`src/rtl/branch_predictor_bht_if.sv`:
```
// ==========================================================================
// branch_predictor_bht_if : IF-lookup / EX-training bus for the BHT | rev 1.0
// ==========================================================================
`default_nettype none

interface branch_predictor_bht_if;
  logic [31:0] if_pc;
  logic [31:0] if_ir;
  logic        ex_valid;
  logic [31:0] ex_pc;
  logic        ex_taken;
  logic        ex_predicted;
  logic        predict_taken;
  logic [31:0] predict_target;
  logic        is_branch;
  logic [15:0] br_count;
  logic [15:0] mis_count;

  modport master (
    output if_pc, if_ir, ex_valid, ex_pc, ex_taken, ex_predicted,
    input  predict_taken, predict_target, is_branch, br_count, mis_count
  );

  modport slave (
    input  if_pc, if_ir, ex_valid, ex_pc, ex_taken, ex_predicted,
    output predict_taken, predict_target, is_branch, br_count, mis_count
  );
endinterface

`default_nettype wire

```
`src/rtl/branch_predictor_bht.sv`:
```
// ==========================================================================
// branch_predictor_bht : direct-mapped 2-bit counter branch predictor | rev 1.0
// ==========================================================================
`default_nettype none

module branch_predictor_bht #(
  parameter int ENTRIES = 16,
  parameter int IDX_W   = $clog2(ENTRIES)
) (
  input  wire logic              clk,
  input  wire logic              rst,
  branch_predictor_bht_if.slave  bus
);

  localparam logic [1:0]  c_CNT_WNT  = 2'b01;
  localparam logic [1:0]  c_CNT_MAX  = 2'b11;
  localparam logic [1:0]  c_CNT_MIN  = 2'b00;
  localparam logic [15:0] c_STAT_MAX = 16'hFFFF;
  localparam logic [5:0]  c_OP_BEQ   = 6'b000100;
  localparam logic [5:0]  c_OP_J     = 6'b000010;

  logic [1:0]  table_q [ENTRIES];
  logic [1:0]  table_d [ENTRIES];
  logic [15:0] br_count_q, br_count_d;
  logic [15:0] mis_count_q, mis_count_d;

  logic [IDX_W-1:0] w_ex_idx;
  logic [IDX_W-1:0] w_if_idx;
  logic [5:0]       w_opcode;
  logic [31:0]      w_pc_plus4;
  logic [31:0]      w_br_offset;
  logic             w_unused;

  assign w_ex_idx    = bus.ex_pc[IDX_W+1:2];
  assign w_if_idx    = bus.if_pc[IDX_W+1:2];
  assign w_opcode    = bus.if_ir[31:26];
  assign w_pc_plus4  = bus.if_pc + 32'd4;
  assign w_br_offset = {{14{bus.if_ir[15]}}, bus.if_ir[15:0], 2'b00};
  // Untagged table: only the index bits of the resolved PC matter.
  assign w_unused    = &{1'b0, bus.ex_pc[31:IDX_W+2], bus.ex_pc[1:0]};

  always_comb begin
    table_d     = table_q;
    br_count_d  = br_count_q;
    mis_count_d = mis_count_q;
    if (bus.ex_valid) begin
      if (bus.ex_taken) begin
        if (table_q[w_ex_idx] != c_CNT_MAX) table_d[w_ex_idx] = table_q[w_ex_idx] + 2'd1;
      end else begin
        if (table_q[w_ex_idx] != c_CNT_MIN) table_d[w_ex_idx] = table_q[w_ex_idx] - 2'd1;
      end
      if (br_count_q != c_STAT_MAX) br_count_d = br_count_q + 16'd1;
      if ((bus.ex_taken != bus.ex_predicted) && (mis_count_q != c_STAT_MAX))
        mis_count_d = mis_count_q + 16'd1;
    end
  end

  always_ff @(posedge clk) begin
    if (!rst) begin
      for (int i = 0; i < ENTRIES; i++) table_q[i] <= c_CNT_WNT;
      br_count_q  <= 16'd0;
      mis_count_q <= 16'd0;
    end else begin
      table_q     <= table_d;
      br_count_q  <= br_count_d;
      mis_count_q <= mis_count_d;
    end
  end

  // Lookup reads the registered table, so a same-cycle update is not bypassed.
  always_comb begin
    bus.is_branch      = 1'b0;
    bus.predict_taken  = 1'b0;
    bus.predict_target = w_pc_plus4;
    case (w_opcode)
      c_OP_BEQ: begin
        bus.is_branch      = 1'b1;
        bus.predict_taken  = table_q[w_if_idx][1];
        bus.predict_target = w_pc_plus4 + w_br_offset;
      end
      c_OP_J: begin
        bus.is_branch      = 1'b1;
        bus.predict_taken  = 1'b1;
        bus.predict_target = {w_pc_plus4[31:28], bus.if_ir[25:0], 2'b00};
      end
      default: ;
    endcase
  end

  assign bus.br_count  = br_count_q;
  assign bus.mis_count = mis_count_q;

endmodule

`default_nettype wire

```
`src/flat_wrapper.sv`:
```
// flat-port wrapper written by rule: the top's interface ports become plain ports
module branch_predictor_bht_flat 
#(
  parameter int ENTRIES = 16,
  parameter int IDX_W   = $clog2(ENTRIES)
)
  (clk, rst, bus_if_pc, bus_if_ir, bus_ex_valid, bus_ex_pc, bus_ex_taken, bus_ex_predicted, bus_predict_taken, bus_predict_target, bus_is_branch, bus_br_count, bus_mis_count);
  branch_predictor_bht_if bus_i ();
  input  wire logic clk;
  input  wire logic rst;
  input wire logic [$bits(bus_i.if_pc)-1:0] bus_if_pc;
  input wire logic [$bits(bus_i.if_ir)-1:0] bus_if_ir;
  input wire logic [$bits(bus_i.ex_valid)-1:0] bus_ex_valid;
  input wire logic [$bits(bus_i.ex_pc)-1:0] bus_ex_pc;
  input wire logic [$bits(bus_i.ex_taken)-1:0] bus_ex_taken;
  input wire logic [$bits(bus_i.ex_predicted)-1:0] bus_ex_predicted;
  output wire logic [$bits(bus_i.predict_taken)-1:0] bus_predict_taken;
  output wire logic [$bits(bus_i.predict_target)-1:0] bus_predict_target;
  output wire logic [$bits(bus_i.is_branch)-1:0] bus_is_branch;
  output wire logic [$bits(bus_i.br_count)-1:0] bus_br_count;
  output wire logic [$bits(bus_i.mis_count)-1:0] bus_mis_count;
  assign bus_i.if_pc = bus_if_pc;
  assign bus_i.if_ir = bus_if_ir;
  assign bus_i.ex_valid = bus_ex_valid;
  assign bus_i.ex_pc = bus_ex_pc;
  assign bus_i.ex_taken = bus_ex_taken;
  assign bus_i.ex_predicted = bus_ex_predicted;
  assign bus_predict_taken = bus_i.predict_taken;
  assign bus_predict_target = bus_i.predict_target;
  assign bus_is_branch = bus_i.is_branch;
  assign bus_br_count = bus_i.br_count;
  assign bus_mis_count = bus_i.mis_count;
  branch_predictor_bht #(.ENTRIES(ENTRIES), .IDX_W(IDX_W)) u_core (.clk(clk), .rst(rst), .bus(bus_i));
endmodule
```
`config.mk`:
```
export PLATFORM = asap7
export DESIGN_NAME = branch_predictor_bht_flat
export DESIGN_NICKNAME = d
export VERILOG_FILES = /design/src/rtl/branch_predictor_bht_if.sv /design/src/rtl/branch_predictor_bht.sv /design/src/flat_wrapper.sv
export SDC_FILE = /design/constraint.sdc
export NUM_CORES = 1
export LEC_CHECK = 0
export ABC_AREA = 0
export BUFFER_PORTS_ARGS = -buffer_cell BUFx2_ASAP7_75t_R
export CAP_MARGIN = 10
export CORE_MARGIN = 2.5
export CORE_UTILIZATION = 27
export CORNER = WC
export CTS_CLUSTER_SIZE = 16
export DETAILED_ROUTE_END_ITERATION = 10
export SLEW_MARGIN = 5
export SYNTH_ARGS = -nofsm -noshare
export SYNTH_HDL_FRONTEND = slang
export SYNTH_SLANG_ARGS = --single-unit
```
`constraint.sdc`:
```
# times in ps, capacitances in fF
create_clock -name clk -period 790 [get_ports clk]
set_input_delay 79 -clock clk [delete_from_list [all_inputs] [get_ports clk]]
set_output_delay 79 -clock clk [all_outputs]
set_load 5 [all_outputs]
```
==> results of run 1 <==
==> cell usage in the layout (no fill, tap or decap), types with 20 or more instances in the layout <==
cell and n:
AND4x1 23, DFFHQNx1 64, AND2x2 54, OR3x1 61
XNOR2x2 57, OAI21x1 34, XOR2x2 20, BUFx3 30
OR2x2 29, OA21x2 21, AO21x1 84, AND3x1 80
BUFx2 237, NAND2x1 55, OA211x2 40, NOR2x1 20
INVx1 98
==> routing by layer <==
layer,vias to the layer above,wire length [µm],global-route usage (%)
M3,498,1350,10.8
M4,107,359,2.58
M1,3842,-,-
M2,5123,1140,12.1
M6,0,0,0
M7,-,0,0
M5,0,164,1.77
==> critical path, stage by stage <==
cell     delay (ps)
BUFx12f          22
XNOR2x2          48
FAx1             41
OR2x2            47
OA211x2          55
OR5x1            72
AO32x1           53
AO21x2           52
AND3x1           35
OR4x1            62
NAND3x1          28
AND3x2           52
XNOR2x1          35
BUFx3            39
==> synth_stat cells, drive strengths merged (2+ instances only) <==
master	count	area [µm²]
INV	101	4.43
AO21	89	7.80
AND3	81	7.09
DFFHQN	64	18.7
XNOR2	64	10.4
BUF	61	5.15
OR3	61	5.34
AND2	55	4.81
NAND2	55	4.81
OA211	40	4.67
OAI21	34	3.97
OR2	29	2.54
AND4	26	2.67
OA21	21	2.14
XOR2	21	3.38
NOR2	20	1.75
AO22	19	2.49
AOI21	19	2.22
AO221	16	2.35
OR4	16	1.63
AND5	8	0.933
AOI211	8	1.40
MAJ	6	0.787
NAND3	6	0.962
OR5	6	0.700
AO222	5	0.875
AO32	3	0.365
AOI22	3	0.437
FA	3	0.612
NOR3	3	0.481
OA22	3	0.437
OA33	2	0.292
OAI22	2	0.292
==> power groups by stage <==
stage | clock network [mW] | logic, mW | registers, mW
after global routing | 0.0724 | 0.110 | 0.0777
after detailed placement | 0 | 0.102 | 0.0807
after CTS | 0.0694 | 0.104 | 0.0777
after floorplan | 0 | 0.0758 | 0.0806
final | 0.0688 | 0.105 | 0.0777
after global placement | 0 | 0.101 | 0.0807
==> state kept, by name, summed over array words and instances (netlist names) <==
signal / flops
u_core.bus.br_count: 16
u_core.bus.mis_count: 16
u_core.table_q: 32
==> cells by family (layout without fill, tap and decap cells) <==
family	count (synthesis)	in the layout	synth area share, %
AOI/OAI and AO/OA	267	267	28.3
DFF	64	64	17.4
buffers and inverters	162	404	8.91
and+or+nand+nor	366	366	31.4
adders and majority gates	9	9	1.30
xor gates and xnor gates	85	85	12.8
==> final timing paths <==
| kind | to | start | cells past startpoint |
|---|---|---|---|
| min reg2reg | u_core.bus.br_count[15]$_SDFFE_PN0P_ | u_core.bus.br_count[15]$_SDFFE_PN0P_ | 1 |
| min | u_core.bus.br_count[0]$_SDFFE_PN0P_ | bus_ex_valid | 2 |
| max | bus_predict_target[28] | bus_if_pc[2] | 14 |
| max reg2reg | u_core.bus.mis_count[14]$_SDFFE_PN0P_ | u_core.bus.mis_count[9]$_SDFFE_PN0P_ | 10 |
==> cell type report <==
| type | instances | share of cell area [%] |
|---|---|---|
| multi-input combinational | 727 | 60.2 |
| tap | 146 | 3.22 |
| clock buffer | 14 | 1.58 |
| timing repair buffer | 287 | 17.4 |
| clock inverter | 2 | 0.110 |
| sequential | 64 | 14.1 |
| inverter | 101 | 3.37 |
==> repair_timing <==
action                     in CTS  in global routing
gates resized for setup        41                 12
setup buffers                   9                  3
pin swaps                      30                 22
gates cloned                    1                  0
setup endpoints to repair      18                 18
==> metrics.cfg, run 1 <==
[detailed_routing]
vias=9570
vias_per_cell=7.14
routedWlPerCell_um=2.25
ant_nets=0
dr.first_iter.drc_count=209
remaining_drc_errors=0
drtPass1Iterations=4
drt-total-wl_um=3010

[flow_run]
maxCapViolCount=0

[placed_design]
place_area_um2=127
portBuffers=138
hpwl_um=2480
preCtsSetupSlack_ps=-40.4
dpl.cell_count=1312
gp_congestion=0.586

[cts]
cts_tree=done
clk_latency_ps=90
cts_root_buffer=BUFx4
path_clk_slew_ps=31
cts.sinks=64
cts.htree.levels=3
cts_buffer_depth=2
cts_made_buffers=9
cts_hold_buf=0

[hold_path]
holdCritPathClass=in2reg

[die]
die_h_um=25.0
ioPinCount=167
die_w_um=25.0
initial_core_util_pct=27.4
coreArea_um2=392
rows=73
dieArea_um2=623

[finish]
fin_util_pct=33.8
multi_input_area_um2=79.7
final_nets=1294
drive_gt1_share_pct=47.0
n_fill_cell=1898
num_antenna_cells=0
instances_no_fill=1341
finalInstanceArea_um2=132
register_area_um2=18.7
syn2layout_area_growth_pct=23.0

[power_and_ir_drop]
intPower_mw=0.169
p_sw_share_pct=32.0
p_switching_mw=0.0804
total_power_mw=0.251
power_density_mw_per_mm2=1900
peakVddDrop_uv=778
power_frac_seq_pct=30.9
p_comb_share_pct=41.7
power.leakage_nw=1640
clockPowerShare_pct=27.4

[sta]
fin_ws_ps=-13.2
max_freq_mhz=1250
finalSetupViolCount=6
min_period_over_period_pct=102
max_slew_margin_pct=41.5
worst_pin_slew_ps=187
whs_ps=50.5
fin_crit_ps=803
final_hold_viol_count=0
final_max_slew_viol_count=0
rsz0062_at_grt=yes
finalSetupTns_ps=-40.4
clock_skew_ps=6.47

[yosys]
synth_flop_cell=DFFHQNx1
seq_area_frac_synth_pct=17.4
synth_area_um2=108
avgSynthCellArea_um2=0.113
yosys_register_bits=64
synthArstFlopShare_pct=0
synth_warnings=1
yosysUniqueCellTypes=46
synth_nets=1057
syn_inst=953

[global_route]
first_global_vias=8734
grt_usage_pct=5.59
grt-ovfl-total=0
grt_pass1_wl_um=4550
grt_start_max_net_pins=28

[critical_path]
end_kind=primary output
crit_path_start_kind=primary input
arrival_ps=724
critPathKind=in2out
worst-path-max-fanout=5
critPathRequiredTime_ps=711
ff2ff_setup_slack_ps=152

[outcome]
violations=negative setup slack
status=complete, but fails checks

No activity file was read; power rests on OpenSTA's default activity.
==> inputs of run 2 (changes only) <==
--- a/config.mk
+++ b/config.mk
@@ -8,11 +8,15 @@
 export ABC_AREA = 0
 export BUFFER_PORTS_ARGS = -buffer_cell BUFx2_ASAP7_75t_R
 export CAP_MARGIN = 10
+export CELL_PAD_IN_SITES_DETAIL_PLACEMENT = 0
+export CELL_PAD_IN_SITES_GLOBAL_PLACEMENT = 2
 export CORE_MARGIN = 2.5
 export CORE_UTILIZATION = 27
 export CORNER = WC
 export CTS_CLUSTER_SIZE = 16
 export DETAILED_ROUTE_END_ITERATION = 10
+export PLACE_DENSITY_LB_ADDON = 0.1
+export SKIP_CTS_REPAIR_TIMING = 1
 export SLEW_MARGIN = 5
 export SYNTH_ARGS = -nofsm -noshare
 export SYNTH_HDL_FRONTEND = slang
==> run 2 against run 1 <==
- largest cell class unchanged
- clock power is 24% lower
- the flow still finishes with violations (negative setup slack)
- non-clock buffer count is 2 higher
- global-route usage is 0.52 points higher
- critical path depth stayed put
- sequential share of layout area hardly changed
- wire length is 9.0% higher
- die area stayed put
- maximum frequency is 0.23% lower
- register-to-register slack worse by 13 ps
- critical path type unchanged
- sequential power hardly changed
==> metrics.cfg, run 2 (synthesis results as in run 1) <==
[detailed_routing]
drtPass1Iterations=3  ; -1
routedWlPerCell_um=2.44  ; +8.8%
vias=9460  ; -1.1%
highest_layer=M5
remaining_drc_errors=0  ; unchanged
vias_per_cell=7.04  ; -1.3%
wl_m2_um=1390  ; +22%
ant_nets=0  ; unchanged
wl_m4_um=199  ; -45%
drt-total-wl_um=3280  ; +9.0%
dr.first_iter.drc_count=227  ; +8.6%
wl_m3_um=1560  ; +15%

[power_and_ir_drop]
power.leakage_nw=1640  ; +0.34%
intPower_mw=0.150  ; -12%
clockPowerShare_pct=22.2  ; -5.2 points
p_sw_share_pct=35.6  ; +3.6 points
power_density_mw_per_mm2=1780  ; -6.6%
total_power_mw=0.235  ; -6.6%
p_switching_mw=0.0835  ; +3.8%
power_frac_seq_pct=33.1  ; +2.2 points
peakVddDrop_uv=799  ; +2.6%
p_comb_share_pct=44.7  ; +3.0 points

[critical_path]
critPathMaxStageDelay_ps=76  ; +5 ps
critPathRequiredTime_ps=711  ; about the same
ff2ff_setup_slack_ps=139  ; -13 ps
crit_path_start_kind=primary input
cp_slowest_cell=OR5x1
worstReg2RegStart=u_core.bus.mis_count[8]$_SDFFE_PN0P_
arrival_ps=726  ; +2 ps
critPathKind=in2out
end_kind=primary output
path_cells=BUFx12f, XNOR2x2, FAx1, OR2x2, OA211x2, OR5x1, AO32x1, AO21x2, AND3x1, OR4x1, NAND3x1, AND3x2, XNOR2x1, BUFx3
worst-path-max-fanout=5  ; unchanged
worstSetupStartpoint=bus_if_pc[2]

[sta]
final_max_slew_viol_count=0  ; unchanged
rsz0062_at_grt=yes
max_slew_margin_pct=35.3  ; -6.2 points
worst_pin_slew_ps=207  ; +19.8 ps
max_freq_mhz=1240  ; -0.23%
final_hold_viol_count=0  ; unchanged
fin_crit_ps=805  ; +1.88 ps
min_period_over_period_pct=102  ; +0.24 points
clock_skew_ps=6.79  ; +0.323 ps
finalSetupViolCount=7  ; +1
fin_ws_ps=-15.1  ; -1.88 ps

[die]
rows=73  ; unchanged
coreArea_um2=392  ; unchanged
ioPinCount=167  ; unchanged
initial_core_util_pct=27.4  ; unchanged
dieArea_um2=623  ; unchanged
die_h_um=25.0  ; unchanged
die_w_um=25.0  ; unchanged

[outcome]
violations=negative setup slack
status=complete, but fails checks

[finish]
final_nets=1296  ; +0.15%
largest_reg_flops=32  ; unchanged
n_fill_cell=2068  ; +9.0%
mostFrequentLayoutCells=BUFx2 (230), INVx1 (98), AO21x1 (84)
drive_gt1_share_pct=47.5  ; +0.42 points
finalInstanceArea_um2=132  ; about the same
num_antenna_cells=0  ; unchanged
instances_no_fill=1343  ; +0.15%
regMostFlops=u_core.table_q
syn2layout_area_growth_pct=22.9  ; about the same
layout_commonest_cell=BUFx2

[global_route]
grt_usage_pct=6.11  ; +0.52 points
grt_pass1_wl_um=4870  ; +7.0%
grt-ovfl-total=0  ; unchanged
first_global_vias=8742  ; +0.092%
grt_start_max_net_pins=34  ; +21%

[flow_run]
maxCapViolCount=0  ; unchanged

[cts]
cts.sinks=64  ; unchanged
clk_latency_ps=93  ; +3 ps
cts_made_buffers=9  ; unchanged
cts_buffer_depth=2  ; unchanged
cts_tree=done
cts.htree.levels=3  ; unchanged
path_clk_slew_ps=34  ; +4 ps
cts_root_buffer=BUFx4

[placed_design]
place_area_um2=128  ; +0.15%
gp_congestion=0.555  ; -5.3%
portBuffers=138  ; unchanged
dpl.cell_count=1315  ; +0.23%
hpwl_um=2680  ; +7.9%

[hold_path]
hold_start=bus_ex_valid
holdCritPathClass=in2reg

[run 2: changes by cell type in the layout (fill, tap and decap cells not counted)]
cell,change
BUFx6f,+4
BUFx10,-3
AND3x2,+3
INVx3,+1
AND2x2,+1
AND2x4,-1
BUFx2,-7
AND3x1,-4
AND3x4,+1
BUFx24,-1
INVx5,+3
BUFx5,-1
BUFx3,+6
[run 2: layout make-up]
class	count	area [µm²]	area share (%)
Clock buffer	10	1.04	0.783
Clock inverter	6	0.525	0.397
Inverter	101	4.46	3.38
Multi-Input combinational cell	727	79.8	60.4
Sequential cell	64	18.7	14.1
Tap cell	146	4.26	3.22
Timing Repair Buffer	289	23.4	17.7
[run 2: power groups by stage]
stage / registers (mW) / logic (mW) / clock network, mW
final: 0.0776 / 0.105 / 0.0521
after global routing: 0.0776 / 0.111 / 0.0558
after CTS: 0.0776 / 0.103 / 0.0530
after detailed placement: 0.0807 / 0.103 / 0
after global placement: 0.0807 / 0.103 / 0
after floorplan: 0.0806 / 0.0758 / 0
[run 2: metal layers]
metal | vias to the layer above | track usage [%]
M4 | 95 | 1.62
M2 | 5199 | 14.1
M6 | 0 | 0
M3 | 320 | 12.3
M1 | 3846 | -
M5 | 0 | 1.65
M7 | - | 0
[run 2: critical path, delay by kind of cell]
kind / cells / cell delay, ps
xor gates and xnor gates: 2 / 83
AOI/OAI and AO/OA: 3 / 163
buffers and inverters: 2 / 59
adders and majority gates: 1 / 40
and+or+nand+nor: 6 / 297
[run 2: through the flow]
stage	setup TNS, ps	hold WS, ps	setup WS [ps]	utilization [%]
finish	-78.8	48.2	-15.1	33.7
global route	-315	43.8	-37.1	33.7
CTS	-526	47.1	-47.0	33.0
detailed placement	-507	85.2	-45.5	32.6
global placement	-486	87.8	-45.2	32.6
floorplan	-95.3	80.5	-45.1	-
[run 2: final timing paths]
check | to | depth (start not counted)
setup / recovery | bus_predict_target[28] | 14
hold / removal | u_core.bus.br_count[0]$_SDFFE_PN0P_ | 2
setup reg to reg | u_core.bus.mis_count[14]$_SDFFE_PN0P_ | 10
hold reg to reg | u_core.bus.br_count[15]$_SDFFE_PN0P_ | 1
